`config.mk`:
```
export PLATFORM = asap7
export DESIGN_NAME = maxnet_controller
export DESIGN_NICKNAME = d
export VERILOG_FILES = /design/src/rtl/maxnet_controller.sv
export SDC_FILE = /design/constraint.sdc
export NUM_CORES = 1
export LEC_CHECK = 0
export ABC_CLOCK_PERIOD_IN_PS = 220
export BUFFER_PORTS_ARGS = -buffer_cell BUFx2_ASAP7_75t_R
export CAP_MARGIN = 20
export CORE_UTILIZATION = 49
export CORNER = BC
export CTS_BUF_LIST = BUFx4_ASAP7_75t_R
export DETAILED_ROUTE_END_ITERATION = 7
export GPL_ROUTABILITY_DRIVEN = 1
export PLACE_DENSITY = 0.78
export SYNTH_ARGS = -nofsm -noshare
export SYNTH_HDL_FRONTEND = slang
export SYNTH_SLANG_ARGS = --single-unit
```
`constraint.sdc`:
```
# times in ps, capacitances in fF
create_clock -name clk -period 220 [get_ports clk]
set_input_delay 66 -clock clk [delete_from_list [all_inputs] [get_ports clk]]
set_output_delay 66 -clock clk [all_outputs]
set_load 1 [all_outputs]
```
`src/rtl/maxnet_controller.sv`:
```
// Sequencing FSM for the four-neuron MaxNet winner-take-all datapath.
// Loads the activations, then iterates inhibition updates until one, none, or too many neurons survive.
module maxnet_controller #(
  parameter int MAX_ITER = 15,
  parameter int ITER_W   = 8
) (
  input  logic              clk,
  input  logic              rst,
  input  logic              start,
  input  logic [3:0]        nonzero,
  output logic [1:0]        data_sel,
  output logic              reg_ld,
  output logic              busy,
  output logic              done,
  output logic [1:0]        winner,
  output logic              winner_valid,
  output logic              no_winner,
  output logic              timeout,
  output logic [ITER_W-1:0] iter_cnt
);

  // Handshake: start is a one-cycle request honoured only in IDLE or DONE;
  // done stays high with the result held until the next start or reset.

  typedef enum logic [2:0] {
    S_IDLE,
    S_LOAD,
    S_EVAL,
    S_UPDATE,
    S_DONE
  } state_t;

  localparam logic [ITER_W-1:0] ITER_LIMIT = ITER_W'(MAX_ITER);

  state_t     state;
  state_t     state_nx;
  logic [2:0] pop;
  logic [1:0] first_idx;

  assign pop = {2'b00, nonzero[0]} + {2'b00, nonzero[1]}
             + {2'b00, nonzero[2]} + {2'b00, nonzero[3]};

  // Only meaningful when exactly one bit is set.
  always_comb begin
    first_idx = 2'd0;
    if (nonzero[1]) first_idx = 2'd1;
    if (nonzero[2]) first_idx = 2'd2;
    if (nonzero[3]) first_idx = 2'd3;
  end

  always_ff @(posedge clk or posedge rst) begin
    if (rst) state <= S_IDLE;
    else     state <= state_nx;
  end

  always_comb begin
    state_nx = state;
    data_sel = 2'b00;
    reg_ld   = 1'b0;
    case (state)
      S_IDLE: begin
        if (start) state_nx = S_LOAD;
      end
      S_LOAD: begin
        data_sel = 2'b01;
        reg_ld   = 1'b1;
        state_nx = S_EVAL;
      end
      S_EVAL: begin
        if (pop <= 3'd1 || iter_cnt == ITER_LIMIT) state_nx = S_DONE;
        else                                       state_nx = S_UPDATE;
      end
      S_UPDATE: begin
        data_sel = 2'b10;
        reg_ld   = 1'b1;
        state_nx = S_EVAL;
      end
      S_DONE: begin
        if (start) state_nx = S_LOAD;
      end
      default: state_nx = S_IDLE;
    endcase
  end

  assign busy = (state == S_LOAD) || (state == S_EVAL) || (state == S_UPDATE);
  assign done = (state == S_DONE);

  // Results are cleared on entry to LOAD so the flags read zero outside DONE.
  always_ff @(posedge clk or posedge rst) begin
    if (rst) begin
      winner       <= 2'd0;
      winner_valid <= 1'b0;
      no_winner    <= 1'b0;
      timeout      <= 1'b0;
      iter_cnt     <= '0;
    end else if (state_nx == S_LOAD) begin
      winner       <= 2'd0;
      winner_valid <= 1'b0;
      no_winner    <= 1'b0;
      timeout      <= 1'b0;
      iter_cnt     <= '0;
    end else if (state == S_EVAL && state_nx == S_DONE) begin
      if (pop == 3'd1) begin
        winner       <= first_idx;
        winner_valid <= 1'b1;
      end else if (pop == 3'd0) begin
        no_winner    <= 1'b1;
      end else begin
        timeout      <= 1'b1;
      end
    end else if (state == S_UPDATE) begin
      iter_cnt <= iter_cnt + 1'b1;
    end
  end

endmodule

```
==> results.toml, run 1 <==
[synthesis]
synth.top_cells.by_area = "DFFASRHQNx1 47%, INVx1 7.8%, AND3x1 5.4%, OAI21x1 4.5%, AND2x2 3.4%"
ys_ff_latch = 16
synth_cell_types = 25
synthesis.area_um2 = 12.9
synth_area_per_cell_um2 = 0.134
synth_top_cell_area_share = 0.471
yosysSeqAreaShare = 0.471
yosysTopAreaCell = "DFFASRHQNx1"
ys_warn_count = 1
syn_inst = 96

[clock_network]
clock-sinks = 16
cts_tree = "built"
clkTransAtPathRegs_ps = 15
clock_path_buffers = 2
holdBufCountCts = 0
clock-root-buffer = "BUFx4"
h-tree-depth = 1
numCtsBuffers = 3
clock_latency_ps = 37

[placement]
hpwl_um = 194
port_buffers = 24
gp_congestion = 0.479

[global_route]
grt.busiest_layer = "M3"
use_m3 = 0.135
grt_pass1_vias = 1000
grt_pass1_wl_um = 415
grt_use_m2 = 0.129
grt_max_degree = 17
grt_usage = 0.0640
m4_usage = 0.0207
grt_overflow = 0

[detailed_routing]
antenna_left = 0
drt_first_iter_violations = 17
vias = 958
first_pass_iters = 2
drt-total-wl_um = 240
wl_per_cell_um = 1.36
viasPerCell = 5.41
drc = 0

[flow_run]
maxCapViolCount = 0

[setup_path]
r2r_end = "iter_cnt[7]$_DFFE_PP0P_"
end_kind = "output port"
cp-start-kind = "flop"
rr_worst_depth = 4
path_max_fanout = 5
r2r_setup_slack_ps = 30
arrival_ps = 147
critPathKind = "flop to output port"
required_ps = 154
r2r-start = "iter_cnt[0]$_DFFE_PP0P_"

[cells_and_area]
fin_nets = 150
areaGrowthSynthToFinish_pct = 32.8
layout_commonest_cell = "BUFx2"
fill_cells = 152
final_cell_mix = "24 x BUFx2, 19 x INVx1, 16 x DFFASRHQNx1, 16 x TIEHIx1, 7 x AND3x1"
layout-drive-gt1-share = 0.369
antenna_cells = 0

[timing]
finClkSkew_ps = 1.53
worstMarginPinSlew_ps = 97.6
fin_crit_ps = 213
fin_crit_sh = 0.970
slew_viol_final = 0
rsz0062_at_grt = "no"
relSlewSlack = 0.695
finalSetupViolations = 0
whs_ps = 39.3
fmax_ghz = 4.69
finalHoldViolCount = 0

[floorplan]
core.rowCount = 18
dieArea_um2 = 50.8
pin_count = 25
core_area_um2 = 24.7
die_h_um = 7.13
start_util = 0.522
die_w_um = 7.13

[min_path]
holdCritStartpoint = "timeout$_DFFE_PP0P_"
hold_depth = 1
hp-class = "flop to flop"
min_to = "timeout$_DFFE_PP0P_"

[power]
finalPower_uw = 445
max-vdd-ir-drop_mv = 13.2
p_leak_nw = 8.26
powerDensity_nw_per_um2 = 26000

[status]
outcome = "finished, final reports clean"
==> report_power, final <==
group          total [mW]  internal, mW  switching [mW]
registers           0.160         0.128          0.0323
logic               0.215         0.113           0.102
clock network      0.0697        0.0342          0.0356
==> per-layer routing <==
layer,vias up,part of all wire,routed length (µm)
M2,506,0.34,82
M1,378,-,-
M5,0,0.050,12
M4,18,0.083,20
M3,56,0.52,125
M7,-,0,0
M6,0,0,0
==> state kept, by name, indices dropped and copies added, names as in the netlist <==
name          cells
no_winner         1
timeout           1
state             3
winner_valid      1
winner            2
iter_cnt          8
==> final cells by class <==
| cell class | count | area [µm²] | share of cell area |
|---|---|---|---|
| tie | 16 | 0.700 | 0.0409 |
| tap | 36 | 1.05 | 0.0613 |
| inverter | 23 | 1.24 | 0.0724 |
| multi-input combinational | 52 | 5.42 | 0.317 |
| clock buffer | 3 | 0.306 | 0.0179 |
| sequential | 16 | 6.07 | 0.354 |
| timing repair buffer | 30 | 2.27 | 0.133 |
| clock inverter | 1 | 0.0583 | 0.00341 |
==> stage by stage <==
| step | cell area [µm²] | utilization | TNS (ps) | std cells | setup WS [ps] |
|---|---|---|---|---|---|
| 2_1_floorplan | 13.8 | - | -1.28 | 111 | -1.28 |
| 3_3_place_gp | 16.5 | 0.671 | -54.4 | 171 | -20.9 |
| 5_1_grt | 17.1 | 0.694 | 0 | 177 | 0.648 |
| 3_5_place_dp | 16.5 | 0.671 | -73.0 | 171 | -27.7 |
| 6_report | 17.1 | 0.694 | 0 | 177 | 6.56 |
| 4_1_cts | 17.1 | 0.693 | 0 | 177 | 0.513 |
==> logic make-up after synthesis <==
family / Yosys count / share of synthesized area
XOR/XNOR: 3 / 0.0385
flip-flops: 16 / 0.471
buffers and inverters: 27 / 0.106
AO/OA/AOI/OAI: 16 / 0.137
other: 1 / 0.00339
AND/OR/NAND/NOR: 32 / 0.229
adder cells (fa/ha/maj): 1 / 0.0158
==> Yosys cell counts <==
| master | n |
|---|---|
| INVx1 | 23 |
| DFFASRHQNx1 | 16 |
| AND3x1 | 8 |
| AND2x2 | 5 |
| NAND2x1 | 5 |
| OAI21x1 | 5 |
| AO21x1 | 4 |
| OR3x1 | 4 |
| BUFx2 | 3 |
| OR5x1 | 3 |
| AOI21x1 | 2 |
| NOR2x1 | 2 |
| OA211x2 | 2 |
| OR2x2 | 2 |
| XNOR2x2 | 2 |
| AND4x1 | 1 |
| AO32x1 | 1 |
| BUFx6f | 1 |
| FAx1 | 1 |
| OA21x2 | 1 |
| OAI22x1 | 1 |
| OR4x1 | 1 |
| OR4x2 | 1 |
| TIEHIx1 | 1 |
| XNOR2x1 | 1 |
==> worst max path at each step <==
stage                                   from                    end  slack [ps]  cells past startpoint
after floorplan                   nonzero[1]  winner[0]$_DFFE_PP0P_          -1                      6
after global placement            nonzero[1]  winner[0]$_DFFE_PP0P_         -21                      7
after detailed placement          nonzero[1]  winner[0]$_DFFE_PP0P_         -28                      7
after CTS                 state[0]$_DFF_PP0_            data_sel[1]         0.5                      3
after global routing      state[1]$_DFF_PP0_                   busy         0.6                      3
final                     state[1]$_DFF_PP0_            data_sel[1]           7                      3
==> critical path: stages (launching register included) <==
cell and delay (ps):
DFFASRHQNx1 55, INVx1 14, AND3x2 25, BUFx2 15
==> what timing repair did <==
item / in CTS / in global routing
setup endpoints to repair: 3 / 2
pin swaps: 0 / 1
resized for setup: 0 / 2
setup buffers: 2 / 0
endpoints found under the hold margin: 0 / 0
No activity file was read; power rests on OpenSTA's default activity.
==> run 2, diff against run 1 <==
--- a/config.mk
+++ b/config.mk
@@ -13,6 +13,7 @@
 export CTS_BUF_LIST = BUFx4_ASAP7_75t_R
 export DETAILED_ROUTE_END_ITERATION = 7
 export GPL_ROUTABILITY_DRIVEN = 1
+export GPL_TIMING_DRIVEN = 0
 export PLACE_DENSITY = 0.78
 export SYNTH_ARGS = -nofsm -noshare
 export SYNTH_HDL_FRONTEND = slang
==> results.toml, run 2 (same netlist as run 1, synthesis figures left out) <==
[setup_path]
path_cells = "BUFx3 -> INVx1 -> AND3x2 -> BUFx2"
path_max_fanout = 9
cp-start-kind = "flop"
r2r_setup_slack_ps = 37
critPathKind = "flop to output port"
worst_path_max_delay_cell = "DFFASRHQNx1"
max_stage_delay_ps = 40
rr_worst_depth = 5
end_kind = "output port"
arrival_ps = 148
required_ps = 154

[detailed_routing]
vias = 944
wl_per_cell_um = 1.25
antenna_left = 0
viasPerCell = 5.33
drt-total-wl_um = 222
drt_first_iter_violations = 18
first_pass_iters = 3
drc = 0

[clock_network]
numCtsBuffers = 3
clkTransAtPathRegs_ps = 15
holdBufCountCts = 0
clock-root-buffer = "BUFx4"
clock_latency_ps = 38
cts_tree = "built"
clock_path_buffers = 2
h-tree-depth = 1
clock-sinks = 16

[global_route]
grt_max_degree = 17
grt_usage = 0.0584
grt_pass1_wl_um = 389
grt_overflow = 0
grt_pass1_vias = 926

[floorplan]
core.rowCount = 18
die_w_um = 7.13
die_h_um = 7.13
pin_count = 25
start_util = 0.522
dieArea_um2 = 50.8
core_area_um2 = 24.7

[cells_and_area]
areaGrowthSynthToFinish_pct = 33.0
layout_commonest_cell = "BUFx2"
antenna_cells = 0
fill_cells = 138
layout-drive-gt1-share = 0.369
top_register = "iter_cnt"
final_cell_mix = "26 x BUFx2, 19 x INVx1, 16 x DFFASRHQNx1, 16 x TIEHIx1, 7 x AND3x1"
reg.largest.list = "iter_cnt x8, state x3, winner x2"
fin_nets = 150
largest_reg_flops = 8

[timing]
finalSetupTns_ps = 0
worstMarginPinSlew_ps = 97.2
rsz0062_at_grt = "no"
slew_viol_final = 0
finClkSkew_ps = 1.79
finalSetupViolations = 0
setup_slack_ps = 5.73
fmax_ghz = 4.67
relSlewSlack = 0.696
finalHoldViolCount = 0
fin_crit_sh = 0.974
fin_crit_ps = 214

[min_path]
hold_depth = 1
hp-class = "flop to flop"

[power]
powerDensity_nw_per_um2 = 26200
max-vdd-ir-drop_mv = 14.2
p_leak_nw = 8.46

[placement]
hpwl_um = 178
gp_congestion = 0.482
preCtsSetupSlack_ps = -32.1
port_buffers = 24

[flow_run]
maxCapViolCount = 0

[status]
outcome = "finished, final reports clean"
-- run 2: per-layer routing --
layer / global-route usage / vias to the layer above / wire, µm
M7: 0 / - / 0
M6: 0 / 0 / 0
M5: 0.0237 / 0 / 11
M4: 0.0232 / 15 / 16
M3: 0.111 / 40 / 114
M2: 0.129 / 511 / 78
M1: - / 378 / -
-- run 2: worst paths after layout --
| kind | to | from |
|---|---|---|
| min | timeout$_DFFE_PP0P_ | timeout$_DFFE_PP0P_ |
| max reg2reg | iter_cnt[7]$_DFFE_PP0P_ | iter_cnt[0]$_DFFE_PP0P_ |
| max | data_sel[1] | state[1]$_DFF_PP0_ |
| min in group asynchronous | no_winner$_DFFE_PP0P_ | rst |
| max in group asynchronous | state[2]$_DFF_PP0_ | rst |
| min reg2reg | timeout$_DFFE_PP0P_ | timeout$_DFFE_PP0P_ |
-- run 2: where the power goes --
part	leakage [nW]	total, mW	switching, mW	internal [mW]
Clock	0.261	0.0704	0.0362	0.0342
Combinational	6.52	0.229	0.111	0.118
Sequential	1.68	0.151	0.0227	0.128
-- run 2: timing repair --
action / in CTS / in global routing
gates resized for setup: 2 / 1
setup buffers: 1 / 1
endpoints found under the setup margin: 1 / 1
-- run 2: per-stage QoR --
step / power (mW) / cell area [µm²] / std cells / hold slack (ps) / util
3_5_place_dp: 0.371 / 16.6 / 171 / 38.9 / 0.671
2_1_floorplan: 0.309 / 13.8 / 111 / 37.4 / -
6_report: 0.450 / 17.1 / 177 / 39.4 / 0.695
4_1_cts: 0.448 / 17.0 / 176 / 39.3 / 0.691
5_1_grt: 0.468 / 17.1 / 177 / 40.6 / 0.695
3_3_place_gp: 0.368 / 16.6 / 171 / 38.6 / 0.671
-- run 2: cell type report --
type | count | area, µm² | area share
Tap cell | 36 | 1.05 | 0.0612
Buffer | 4 | 0.379 | 0.0221
Timing Repair Buffer | 26 | 1.92 | 0.112
Inverter | 23 | 1.24 | 0.0723
Multi-Input combinational cell | 52 | 5.42 | 0.316
Tie cell | 16 | 0.700 | 0.0408
Sequential cell | 16 | 6.07 | 0.354
Clock buffer | 3 | 0.306 | 0.0179
Clock inverter | 1 | 0.0583 | 0.00340
-- run 2: critical path: cells and delay by family, from the launching register on --
family | cells | cell delay [ps]
buf+inv | 3 | 45
flops | 1 | 40
simple gates | 1 | 24
==> run 3, diff against run 2 <==
--- a/config.mk
+++ b/config.mk
@@ -8,13 +8,14 @@
 export ABC_CLOCK_PERIOD_IN_PS = 220
 export BUFFER_PORTS_ARGS = -buffer_cell BUFx2_ASAP7_75t_R
 export CAP_MARGIN = 20
-export CORE_UTILIZATION = 49
+export CORE_UTILIZATION = 40
 export CORNER = BC
 export CTS_BUF_LIST = BUFx4_ASAP7_75t_R
 export DETAILED_ROUTE_END_ITERATION = 7
 export GPL_ROUTABILITY_DRIVEN = 1
 export GPL_TIMING_DRIVEN = 0
-export PLACE_DENSITY = 0.78
+export PLACE_DENSITY = 0.66
+export REMOVE_ABC_BUFFERS = 1
 export SYNTH_ARGS = -nofsm -noshare
 export SYNTH_HDL_FRONTEND = slang
 export SYNTH_SLANG_ARGS = --single-unit
==> results.toml, run 3 (same netlist as run 1, synthesis figures left out) <==
[cells_and_area]
areaGrowthSynthToFinish_pct = 32.1
largest_reg_flops = 8
fin_nets = 148
reg.largest.list = "iter_cnt x8, state x3, winner x2"
regArea_um2 = 6.07
layout-drive-gt1-share = 0.331
multi_input_area_um2 = 5.53
fill_cells = 175
final_cell_mix = "23 x INVx1, 21 x BUFx2, 16 x DFFASRHQNx1, 16 x TIEHIx1, 7 x AND3x1"
top_register = "iter_cnt"
antenna_cells = 0
layout_commonest_cell = "INVx1"
final_cell_area_um2 = 17.0

[clock_network]
clkTransAtPathRegs_ps = 14
numCtsBuffers = 3
clock-sinks = 16
clock_latency_ps = 37
h-tree-depth = 1
holdBufCountCts = 0
clock-root-buffer = "BUFx4"
cts_tree = "built"
clock_path_buffers = 2

[power]
max-vdd-ir-drop_mv = 12.2
p_leak_nw = 8.07
powerDensity_nw_per_um2 = 26800
finalPower_uw = 456

[global_route]
grt_use_m2 = 0.114
grt_max_degree = 17
grt_pass1_wl_um = 405
grt_pass1_vias = 977
m4_usage = 0.0177
grt.busiest_layer = "M2"
use_m3 = 0.102
grt_overflow = 0
grt_usage = 0.0532

[detailed_routing]
wl_m3_um = 109
viasPerCell = 5.36
dr_wl_m4_um = 18
wl_per_cell_um = 1.27
vias = 960
drc = 0
drt_first_iter_violations = 15
first_pass_iters = 2
wirelength_m2_um = 86
antenna_left = 0
drt-total-wl_um = 228

[timing]
fin_crit_ps = 220
fin_crit_sh = 0.998
relSlewSlack = 0.697
worstMarginPinSlew_ps = 97.0
whs_ps = 39.2
slew_viol_final = 0
finalSetupViolations = 0
fmax_ghz = 4.55
finClkSkew_ps = 1.51
finalSetupTns_ps = 0
rsz0062_at_grt = "yes"
finalHoldViolCount = 0

[flow_run]
maxCapViolCount = 0

[setup_path]
required_ps = 154
end_kind = "output port"
r2r_setup_slack_ps = 33
critPathKind = "flop to output port"
cp-start-kind = "flop"
r2r_end = "iter_cnt[7]$_DFFE_PP0P_"
r2r-start = "iter_cnt[3]$_DFFE_PP0P_"
rr_worst_depth = 4
arrival_ps = 154
path_max_fanout = 7

[status]
outcome = "finished, final reports clean"

[floorplan]
start_util = 0.425
pin_count = 25
dieArea_um2 = 58.9
core.rowCount = 20
die_h_um = 7.68
die_w_um = 7.68
core_area_um2 = 30.3

[min_path]
hp-class = "flop to flop"
holdCritStartpoint = "timeout$_DFFE_PP0P_"
hold_depth = 1
min_to = "timeout$_DFFE_PP0P_"

[placement]
postPlaceCellArea_um2 = 16.1
port_buffers = 24
hpwl_um = 183
gp_congestion = 0.460
## run 3: cell type report
cell class | count | area share
clock buffers | 3 | 0.0180
inverters | 23 | 0.0591
multi-input cells | 52 | 0.324
tie cells | 16 | 0.0411
clock inverters | 1 | 0.00342
well taps | 40 | 0.0685
repair buffers | 28 | 0.129
flip-flops and latches | 16 | 0.356
## run 3: worst max-delay path: stages (launching register included)
cell and delay, ps:
DFFASRHQNx1 59, NAND2x1 27, AND2x2 18, BUFx3 12
## run 3: how the worst max path moves through the flow
stage	start	end	slack, ps	cells past startpoint
after floorplan	nonzero[1]	winner[0]$_DFFE_PP0P_	-15	6
after global placement	nonzero[3]	winner[0]$_DFFE_PP0P_	-36	7
after detailed placement	nonzero[3]	winner[1]$_DFFE_PP0P_	-38	7
after CTS	state[1]$_DFF_PP0_	busy	0.4	3
after global routing	state[1]$_DFF_PP0_	busy	-4	3
final	state[1]$_DFF_PP0_	busy	0.4	3
## run 3: repair_timing
action / CTS / global route
pin swaps: 1 / 4
setup buffers: 3 / 1
endpoints found under the setup margin: 3 / 4
gates resized for setup: 2 / 4
## run 3: per-layer routing
metal | vias to the layer above | share of wire
M7 | - | 0
M6 | 0 | 0
M5 | 0 | 0.061
M4 | 20 | 0.079
M3 | 51 | 0.48
M2 | 516 | 0.38
M1 | 373 | -
## run 3: through the flow
step,std cells,utilization,worst slack [ps]
floorplan,107,-,-15.3
global placement,171,0.531,-36.4
detailed placement,171,0.531,-37.7
CTS,178,0.552,0.357
global route,179,0.562,-3.83
finish,179,0.562,0.383
## run 3: power breakdown
group,switching (mW),leakage (nW),internal [mW]
clock network,0.0354,0.261,0.0342
registers,0.0322,1.68,0.128
logic,0.102,6.12,0.124
total,0.170,8.07,0.286
